<file path="src/rtl/alu_cmd_sequencer.sv">
// alu_cmd_sequencer: registers a command onto the ALU inputs, waits SETTLE
// cycles, captures result/flags, and returns them over a valid/ready channel.
module alu_cmd_sequencer #(
    parameter int WIDTH  = 6,
    parameter int OPW    = 2,
    parameter int FLAGW  = 4,
    parameter int SETTLE = 1
) (
    input  logic             i_clk,
    input  logic             i_rst_n,
    input  logic             i_cmd_valid,
    output logic             o_cmd_ready,
    input  logic [WIDTH-1:0] i_cmd_arg0,
    input  logic [WIDTH-1:0] i_cmd_arg1,
    input  logic [OPW-1:0]   i_cmd_oper,
    output logic [WIDTH-1:0] o_alu_arg0,
    output logic [WIDTH-1:0] o_alu_arg1,
    output logic [OPW-1:0]   o_alu_oper,
    input  logic [WIDTH-1:0] i_alu_result,
    input  logic [FLAGW-1:0] i_alu_flag,
    output logic             o_rsp_valid,
    input  logic             i_rsp_ready,
    output logic [WIDTH-1:0] o_rsp_result,
    output logic [FLAGW-1:0] o_rsp_flag,
    output logic [OPW-1:0]   o_rsp_oper,
    output logic [7:0]       o_txn_cnt
);

    typedef enum logic [1:0] {
        ST_IDLE  = 2'd0,
        ST_ISSUE = 2'd1,
        ST_RESP  = 2'd2
    } state_e;

    localparam logic [3:0] SETTLE_LOAD = 4'(SETTLE - 1);

    state_e             state_q, state_d;
    logic [3:0]         settle_q, settle_d;
    logic [WIDTH-1:0]   alu_arg0_q, alu_arg0_d;
    logic [WIDTH-1:0]   alu_arg1_q, alu_arg1_d;
    logic [OPW-1:0]     alu_oper_q, alu_oper_d;
    logic [WIDTH-1:0]   rsp_result_q, rsp_result_d;
    logic [FLAGW-1:0]   rsp_flag_q, rsp_flag_d;
    logic [OPW-1:0]     rsp_oper_q, rsp_oper_d;
    logic [7:0]         txn_q, txn_d;

    // State and datapath registers; reset discards any in-flight command.
    always_ff @(posedge i_clk or negedge i_rst_n) begin
        if (!i_rst_n) begin
            state_q      <= ST_IDLE;
            settle_q     <= '0;
            alu_arg0_q   <= '0;
            alu_arg1_q   <= '0;
            alu_oper_q   <= '0;
            rsp_result_q <= '0;
            rsp_flag_q   <= '0;
            rsp_oper_q   <= '0;
            txn_q        <= '0;
        end else begin
            state_q      <= state_d;
            settle_q     <= settle_d;
            alu_arg0_q   <= alu_arg0_d;
            alu_arg1_q   <= alu_arg1_d;
            alu_oper_q   <= alu_oper_d;
            rsp_result_q <= rsp_result_d;
            rsp_flag_q   <= rsp_flag_d;
            rsp_oper_q   <= rsp_oper_d;
            txn_q        <= txn_d;
        end
    end

    // Next-state logic: accept in IDLE, count down settle in ISSUE, hold in RESP.
    always_comb begin
        state_d      = state_q;
        settle_d     = settle_q;
        alu_arg0_d   = alu_arg0_q;
        alu_arg1_d   = alu_arg1_q;
        alu_oper_d   = alu_oper_q;
        rsp_result_d = rsp_result_q;
        rsp_flag_d   = rsp_flag_q;
        rsp_oper_d   = rsp_oper_q;
        txn_d        = txn_q;
        case (state_q)
            ST_IDLE: begin
                if (i_cmd_valid) begin
                    alu_arg0_d = i_cmd_arg0;
                    alu_arg1_d = i_cmd_arg1;
                    alu_oper_d = i_cmd_oper;
                    settle_d   = SETTLE_LOAD;
                    state_d    = ST_ISSUE;
                end
            end
            ST_ISSUE: begin
                if (settle_q == 4'd0) begin
                    rsp_result_d = i_alu_result;
                    rsp_flag_d   = i_alu_flag;
                    rsp_oper_d   = alu_oper_q;
                    state_d      = ST_RESP;
                end else begin
                    settle_d = settle_q - 4'd1;
                end
            end
            ST_RESP: begin
                if (i_rsp_ready) begin
                    txn_d   = txn_q + 8'd1;
                    state_d = ST_IDLE;
                end
            end
            default: state_d = ST_IDLE;
        endcase
    end

    assign o_cmd_ready  = (state_q == ST_IDLE);
    assign o_rsp_valid  = (state_q == ST_RESP);
    assign o_alu_arg0   = alu_arg0_q;
    assign o_alu_arg1   = alu_arg1_q;
    assign o_alu_oper   = alu_oper_q;
    assign o_rsp_result = rsp_result_q;
    assign o_rsp_flag   = rsp_flag_q;
    assign o_rsp_oper   = rsp_oper_q;
    assign o_txn_cnt    = txn_q;

endmodule

</file>
<file path="config.mk">
export PLATFORM = ihp-sg13g2
export DESIGN_NAME = alu_cmd_sequencer
export DESIGN_NICKNAME = d
export VERILOG_FILES = /design/src/rtl/alu_cmd_sequencer.sv
export SDC_FILE = /design/constraint.sdc
export NUM_CORES = 1
export LEC_CHECK = 0
export BUFFER_PORTS_ARGS = -buffer_cell sg13g2_buf_2
export CORE_MARGIN = 30
export CORE_UTILIZATION = 30
export DETAILED_ROUTE_END_ITERATION = 16
export GPL_ROUTABILITY_DRIVEN = 0
export HOLD_SLACK_MARGIN = 0.12
export PLACE_DENSITY = 0.58
export REMOVE_ABC_BUFFERS = 1
export SYNTH_ARGS = -nofsm -noshare
export SYNTH_HDL_FRONTEND = slang
export SYNTH_SLANG_ARGS = --single-unit
</file>
<file path="constraint.sdc">
create_clock -name i_clk -period 2.75 [get_ports i_clk]
set_input_delay 0.1375 -clock i_clk [delete_from_list [all_inputs] [get_ports i_clk]]
set_output_delay 0.1375 -clock i_clk [all_outputs]
set_load 0.01 [all_outputs]
</file>
==> results of run 1 <==
[cell families (layout without fill, tap and decap cells)]
group,Yosys count,count (layout),synth area share (%)
compound gates,9,9,2.83
simple gates,26,26,8.86
flops,40,40,65.1
buf+inv,13,115,3.13
xor+xnor,8,8,3.86
mux,27,27,16.3
[worst max-delay path: stages (launching register included)]
cell	delay (ps)
dfrbpq_1	220
or4_1	240
nand2b_2	180
buf_1	210
mux2_1	190
[layout make-up]
class / instances / area [µm²]
flip-flops and latches: 40 / 1960
clock buffers: 9 / 131
inverters: 10 / 54.4
multi-input cells: 70 / 958
repair buffers: 96 / 1040
fillers: 580 / 5670
[worst min-delay path by stage]
stage	cells past startpoint	startpoint	endpoint
floorplan	1	i_rsp_ready	state_q[1]
global route	1	i_rst_n	o_alu_arg0[4]
global placement	1	o_txn_cnt[7]	o_txn_cnt[7]
detailed placement	1	o_txn_cnt[7]	o_txn_cnt[7]
finish	1	i_rst_n	o_alu_arg0[4]
CTS	1	i_rst_n	o_alu_arg0[4]
[cells in the final DEF (no fill, tap or decap)]
master / n
buf_1: 8
nand2_1: 5
nand2_2: 1
dlygate4sd3_1: 25
nor2_1: 1
nor4_1: 3
nor2_2: 1
and3_1: 1
buf_4: 9
mux2_1: 27
nand3b_1: 1
nor3_1: 2
nand2b_2: 1
nor2b_2: 1
dfrbpq_1: 40
o21ai_1: 5
nand2b_1: 2
or4_1: 1
inv_1: 10
or2_1: 1
buf_2: 63
xor2_1: 4
a21o_1: 1
nor2b_1: 1
a21oi_1: 3
nand4_1: 3
or3_2: 1
xnor2_1: 4
[flip-flops by register name, summed over array words and instances, names as in the netlist]
signal	cells
o_alu_oper	2
o_alu_arg0	6
o_rsp_oper	2
o_alu_arg1	6
settle_q	4
o_txn_cnt	8
o_rsp_flag	4
state_q	2
o_rsp_result	6
[layer usage]
layer	GRT usage, %	up-vias
Metal1	-	661
Metal3	6.40	12
Metal4	0	0
Metal2	8.39	568
Metal5	0	-
[stage by stage]
| step | utilization [%] | hold slack, ps | area (µm²) |
|---|---|---|---|
| after floorplan | - | 219 | 2970 |
| after global placement | 36.7 | 267 | 3600 |
| after detailed placement | 36.7 | 271 | 3600 |
| after CTS | 42.2 | 146 | 4140 |
| after global routing | 42.2 | 136 | 4140 |
| final | 42.2 | 153 | 4140 |
[power breakdown]
group	switching [µW]	internal, µW
clock network	116	120
logic	262	351
registers	97.5	1120
total	476	1590
[what timing repair did]
action                                 CTS  global route
setup buffers                            0             0
hold buffers                            25             0
endpoints found under the hold margin   25             0
==> qor.yml, run 1 <==
status: "completed"
syn_to_final_growth_pct: 37.5
rows: 26
fin_crit_ps: 1170
placed_cells: 191
clock_sinks: 40
layout.cells.non_filler: 225
wl_metal4_um: 31
cts_resized: 0
metal3_length_mm: 3.38
vias: 1241
yosysTopAreaCell: "dfrbpq_1"
initial_core_util_pct: 30.7
cts_made_buffers: 9
grt_antenna_before_repair: 0
p_total_uw: 2060
final_antenna_net_count: 0
drt-wirelength-per-cell_um: 29.9
grt_overflow: 0
finalHoldViolCount: 0
antennaDiodeCount: 0
hpwlAfterDp_mm: 5.33
ff2ff_path_depth: 4
numPortBuffers: 63
synth_seq_area_share_pct: 65.1
drc: 0
grt_usage_pct: 3.65
slew-limit-headroom_pct: 88.7
ys_types: 27
wl_metal2_mm: 3.32
synth_area_leaders: "dfrbpq_1 65%, mux2_1 16%, xnor2_1 1.9%"
synth.most_common_cell: "dfrbpq_1"
finalCritPeriodShare_pct: 42.6
grt_pass1_vias: 1382
fp.dieW_um: 160
grt_pass1_wl_mm: 9.76
cts_buffer_depth: 2
maxSlewViolCount: 0
root_buffer: "buf_4"
skew_ps: 3.65
core_area_mm2: 0.00981
ff2ff_setup_slack_ps: 1580
crit_path_start_kind: "flip-flop"
initialDrtViolationCount: 35
setup-violations-final: 0
cts_max_level: 3
crit_end: "o_rsp_flag[0]"
rsz0062_at_grt: "false"
fmax_ghz: 0.853
top_layer_used: "Metal4"
yosysWarningCount: 1
drtPass1Iterations: 4
clk_latency_ps: 220
power.density_mw_per_mm2: 498
ys_ff_latch: 40
tap_cells: 0
cts_tree: "done"
syn-cell-area_mm2: 0.00301
setup.worst_path.class: "reg2reg"
ir_worst_vdd_uv: 3180
ys_top_cells_by_count: "40 x dfrbpq_1, 27 x mux2_1, 10 x inv_1"
clk_pin_slew_ps: 40
chipHeight_um: 160
hp-class: "in2async"
r2r-end: "o_rsp_flag[0]"
synth_cells: 123
nets: 255
dp_slack_ps: 1590
io_pins: 64
tightest_slew_ps: 284
synth_top_area_share_pct: 65.1
postLayoutSetupSlackWorst_ps: 1580
wl_mm: 6.73
synthFlopType: "dfrbpq_1"
syn_avg_cell_area_um2: 24.5
drv_cap: 0
grt_max_degree: 9
p_leak_uw: 0.386
required_ps: 2850
endpoint_kind: "flip-flop"
drive_above_1_share_pct: 34.2
drv_fanout: 0
arrival_ps: 1270
die-area_mm2: 0.0257
critical_path_peak_fanout: 8
crit_start: "settle_q[0]"
rr_startpoint: "settle_q[0]"
fin_setup_tns_ps: 0
vias_per_cell: 5.52
Note: power is estimated with default switching activity, not from simulation.
==> inputs of run 2 (changes only) <==
clock period = 1.2 ns   (was 2.75 ns; I/O delays follow)
==> run 2 against run 1 <==
Compared with the run above: final area up 1.4%; via count decreased by 0.97%; global-route usage up 0.16 points; non-clock buffer count grew 5; routed wire length grew 1.9%; total power increased by 130%; highest routed layer unchanged.
==> qor.yml, run 2 (synthesized netlist as in run 1, its figures left out) <==
ir_worst_vdd_uv: 9830
numPortBuffers: 63
initial_core_util_pct: 30.7
drt-wirelength-per-cell_um: 29.8
nets: 260
rows: 26
grt_usage_pct: 3.81
cts_tree: "done"
n_fill_cell: 569
hold_end: "o_txn_cnt[7]"
crit_path_start_kind: "flip-flop"
chipHeight_um: 160
status: "completed"
hpwlAfterDp_mm: 5.22
grt_pass1_vias: 1386
critical_path_peak_fanout: 8
drv_fanout: 0
syn_to_final_growth_pct: 39.5
power.density_mw_per_mm2: 1130
grt_max_degree: 9
drc: 0
largest_reg_flops: 8
rr_startpoint: "settle_q[0]"
ff2ff_path_depth: 4
grt_pass1_wl_mm: 10.2
drv_cap: 0
antennaDiodeCount: 0
wl_mm: 6.86
fmax_ghz: 0.933
seq_area_mm2: 0.00196
initialDrtViolationCount: 45
clk_pin_slew_ps: 40
skew_ps: 7.48
endpoint_kind: "flip-flop"
final_common_cell: "buf_2"
cts_hold_buf: 27
r2r-end: "o_rsp_result[3]"
maxSlewViolCount: 0
hold_depth: 1
vias_per_cell: 5.34
cts_setup_buffers: 0
final_cell_mix: "66 x buf_2, 40 x dfrbpq_1, 27 x mux2_1, 27 x dlygate4sd3_1, 10 x inv_1"
finalHoldViolCount: 0
cts_max_level: 3
drive_above_1_share_pct: 34.8
core_area_mm2: 0.00981
p_leak_uw: 0.384
cts_made_buffers: 9
finalCritPeriodShare_pct: 89.3
place_area_mm2: 0.00363
fin_crit_ps: 1070
min_from: "o_txn_cnt[7]"
setup-violations-final: 0
cts_resized: 0
multi_input_area_um2: 958
clock_sinks: 40
clk_latency_ps: 230
required_ps: 1310
io_pins: 64
hp-class: "reg2reg"
fin_setup_tns_ps: 0
grt_overflow: 0
design_area_mm2: 0.00420
fp.dieW_um: 160
tightest_slew_ps: 213
cts_buffer_depth: 2
vias: 1229
ff2ff_setup_slack_ps: 130
root_buffer: "buf_4"
setup.worst_path.class: "reg2reg"
slew-limit-headroom_pct: 91.5
grt_antenna_before_repair: 0
final_antenna_net_count: 0
tap_cells: 0
arrival_ps: 1180
drtPass1Iterations: 4
rsz0062_at_grt: "false"
die-area_mm2: 0.0257
[run 2: cell count changes in the layout (fill, tap and decap cells not counted), sizes merged]
cell and change:
dlygate4sd3 +2, buf +3
[run 2: how the worst max path moves through the flow]
stage / slack [ps] / to / startpoint
floorplan: 260 / o_rsp_flag[0] / settle_q[0]
global placement: 180 / o_rsp_flag[0] / settle_q[0]
detailed placement: 140 / o_rsp_result[2] / settle_q[0]
CTS: 120 / o_rsp_flag[0] / settle_q[0]
global route: 50 / o_rsp_result[2] / settle_q[0]
finish: 130 / o_rsp_result[3] / settle_q[0]
[run 2: power by group]
group          switching, µW  internal, µW
sequential               221          2560
clock                    290           275
combinational            586           816
total                   1100          3650
[run 2: routing by layer]
layer / vias up / track usage [%] / wire (µm)
Metal2: 549 / 8.77 / 3460
Metal1: 671 / - / -
Metal4: 0 / 0 / 28
Metal5: - / 0 / 0
Metal3: 9 / 6.67 / 3370
[run 2: area by class of cell]
type | instances | area share [%]
Timing Repair Buffer | 101 | 26.1
Sequential cell | 40 | 46.7
Multi-Input combinational cell | 70 | 22.8
Clock buffer | 9 | 3.11
Inverter | 10 | 1.30
[run 2: stage by stage]
| stage | cells | hold WS, ps | util [%] | total power, µW | worst slack (ps) |
|---|---|---|---|---|---|
| finish | 230 | 280 | 42.8 | 4750 | 128 |
| global route | 230 | 294 | 42.8 | 5010 | 49.4 |
| CTS | 230 | 281 | 42.8 | 4820 | 119 |
| detailed placement | 194 | 240 | 37.0 | 4190 | 138 |
| global placement | 194 | 236 | 37.0 | 4190 | 177 |
| floorplan | 120 | 141 | - | 3520 | 262 |
[run 2: critical path: stages (launching register included)]
cell	delay [ps]
dfrbpq_1	210
or4_1	240
nand2b_2	180
buf_2	170
mux2_1	150
==> inputs of run 3 (changes only) <==
BUFFER_PORTS_ARGS = -buffer_cell sg13g2_buf_4   (was -buffer_cell sg13g2_buf_2)
GPL_TIMING_DRIVEN = 1   (was not set)
==> run 3 against run 2 <==
Compared with the run above: routed wire length rose by 1.8%; sequential share of layout area down 3.4 points; setup slack got worse by 32 ps; via count increased by 1.2%; combinational power up 19%; hold slack improved by 14 ps; critical path depth is the same.
==> qor.yml, run 3 (synthesized netlist as in run 1, its figures left out) <==
status: "completed"
numPortBuffers: 63
arrival_ps: 1200
tightest_slew_ps: 223
finalHoldViolCount: 0
rr_startpoint: "settle_q[0]"
grt_pass1_vias: 1419
final_util_pct: 46.1
endpoint_kind: "flip-flop"
fp.dieW_um: 160
cts_setup_buffers: 0
drv_cap: 0
path_delay_family: "simple AND/OR/NAND/NOR gates"
drtPass1Iterations: 3
n_fill_cell: 532
drt-wirelength-per-cell_um: 30.6
r2r-end: "o_rsp_flag[0]"
cts_resized: 0
chipHeight_um: 160
cts_buffer_depth: 2
grt_overflow: 0
hp-class: "reg2reg"
drc: 0
cp.depth: 4
antennaDiodeCount: 0
clk_latency_ps: 220
drv_fanout: 0
vias_per_cell: 5.46
crit_path_start_kind: "flip-flop"
fmax_ghz: 0.906
vias: 1244
fin_setup_tns_ps: 0
crit_end: "o_rsp_flag[0]"
crit_start: "settle_q[0]"
grt_usage_pct: 3.79
drive_above_1_share_pct: 34.6
tap_cells: 0
cts_max_level: 3
cts_made_buffers: 9
wl_mm: 6.99
setup.worst_path.class: "reg2reg"
final_antenna_net_count: 0
die-area_mm2: 0.0257
slew-limit-headroom_pct: 91.1
cts_hold_buf: 27
nets: 258
p_leak_uw: 0.376
largest_reg_flops: 8
finalCritPeriodShare_pct: 92.0
core_area_mm2: 0.00981
ff2ff_path_depth: 4
fin_crit_ps: 1100
initialDrtViolationCount: 22
max_stage_delay_ps: 250
cts_tree: "done"
grt_antenna_before_repair: 0
crit_chain: "or4_1 -> nand2b_2 -> buf_2 -> mux2_1"
skew_ps: 6.39
ir_worst_vdd_uv: 5800
required_ps: 1300
final_common_cell: "buf_4"
slowest_stage: "or4_1"
clock_sinks: 40
setup-violations-final: 0
multi_input_area_um2: 958
initial_core_util_pct: 30.7
root_buffer: "buf_4"
clk_pin_slew_ps: 40
grt_max_degree: 9
final_cell_mix: "72 x buf_4, 40 x dfrbpq_1, 27 x mux2_1, 27 x dlygate4sd3_1, 10 x inv_1"
path_buf_inv: 1
maxSlewViolCount: 0
grt_pass1_wl_mm: 10.4
rsz0062_at_grt: "false"
io_pins: 64
ff2ff_setup_slack_ps: 100
syn_to_final_growth_pct: 50.3
power.density_mw_per_mm2: 1110
critical_path_peak_fanout: 8
hpwlAfterDp_mm: 5.54
rows: 26
seq_area_mm2: 0.00196
==> run 3: cell count changes in the layout (fill, tap and decap cells not counted), sizes merged <==
cell	previous run	this run
buf	83	81
==> run 3: worst reg2reg max path, delay by kind of cell (launching register included) <==
family,cells,stage delay [ps]
flip-flops,1,210
buffers and inverters,1,180
AND/OR/NAND/NOR,2,440
multiplexers,1,160
==> run 3: worst min-delay path by stage <==
stage                  from  depth (start not counted)           end  slack (ps)
2_1_floorplan   i_rsp_ready                          1    state_q[1]         140
3_3_place_gp    i_rsp_ready                          2    state_q[1]         230
3_5_place_dp    i_rsp_ready                          2    state_q[1]         230
4_1_cts         settle_q[3]                          2   settle_q[3]         290
5_1_grt        o_txn_cnt[4]                          1  o_txn_cnt[4]         310
6_report        settle_q[3]                          2   settle_q[3]         290
==> run 3: area by class of cell <==
class	count	area share (%)
Clock buffer	9	2.89
Inverter	10	1.20
Multi-Input combinational cell	70	21.2
Sequential cell	40	43.3
Timing Repair Buffer	99	31.5
==> run 3: metrics by stage <==
| stage | setup WS (ps) | hold WS, ps | area, µm² | std cells | power [µW] |
|---|---|---|---|---|---|
| floorplan | 262 | 141 | 2970 | 120 | 3520 |
| global placement | 184 | 231 | 3960 | 192 | 4430 |
| detailed placement | 98.3 | 232 | 3960 | 192 | 4480 |
| CTS | 83.3 | 292 | 4530 | 228 | 5100 |
| global route | 33.2 | 305 | 4530 | 228 | 5270 |
| finish | 96.0 | 293 | 4530 | 228 | 5030 |
==> run 3: power breakdown <==
group	switching [µW]	internal [µW]	total, µW
clock	280	275	555
sequential	251	2560	2810
combinational	615	1050	1670
total	1150	3890	5030
==> run 3: layer usage <==
metal / GRT usage [%] / wire length [µm] / up-vias
Metal5: 0 / 0 / -
Metal3: 6.76 / 3360 / 12
Metal1: - / - / 666
Metal2: 8.58 / 3590 / 566
Metal4: 0 / 41 / 0
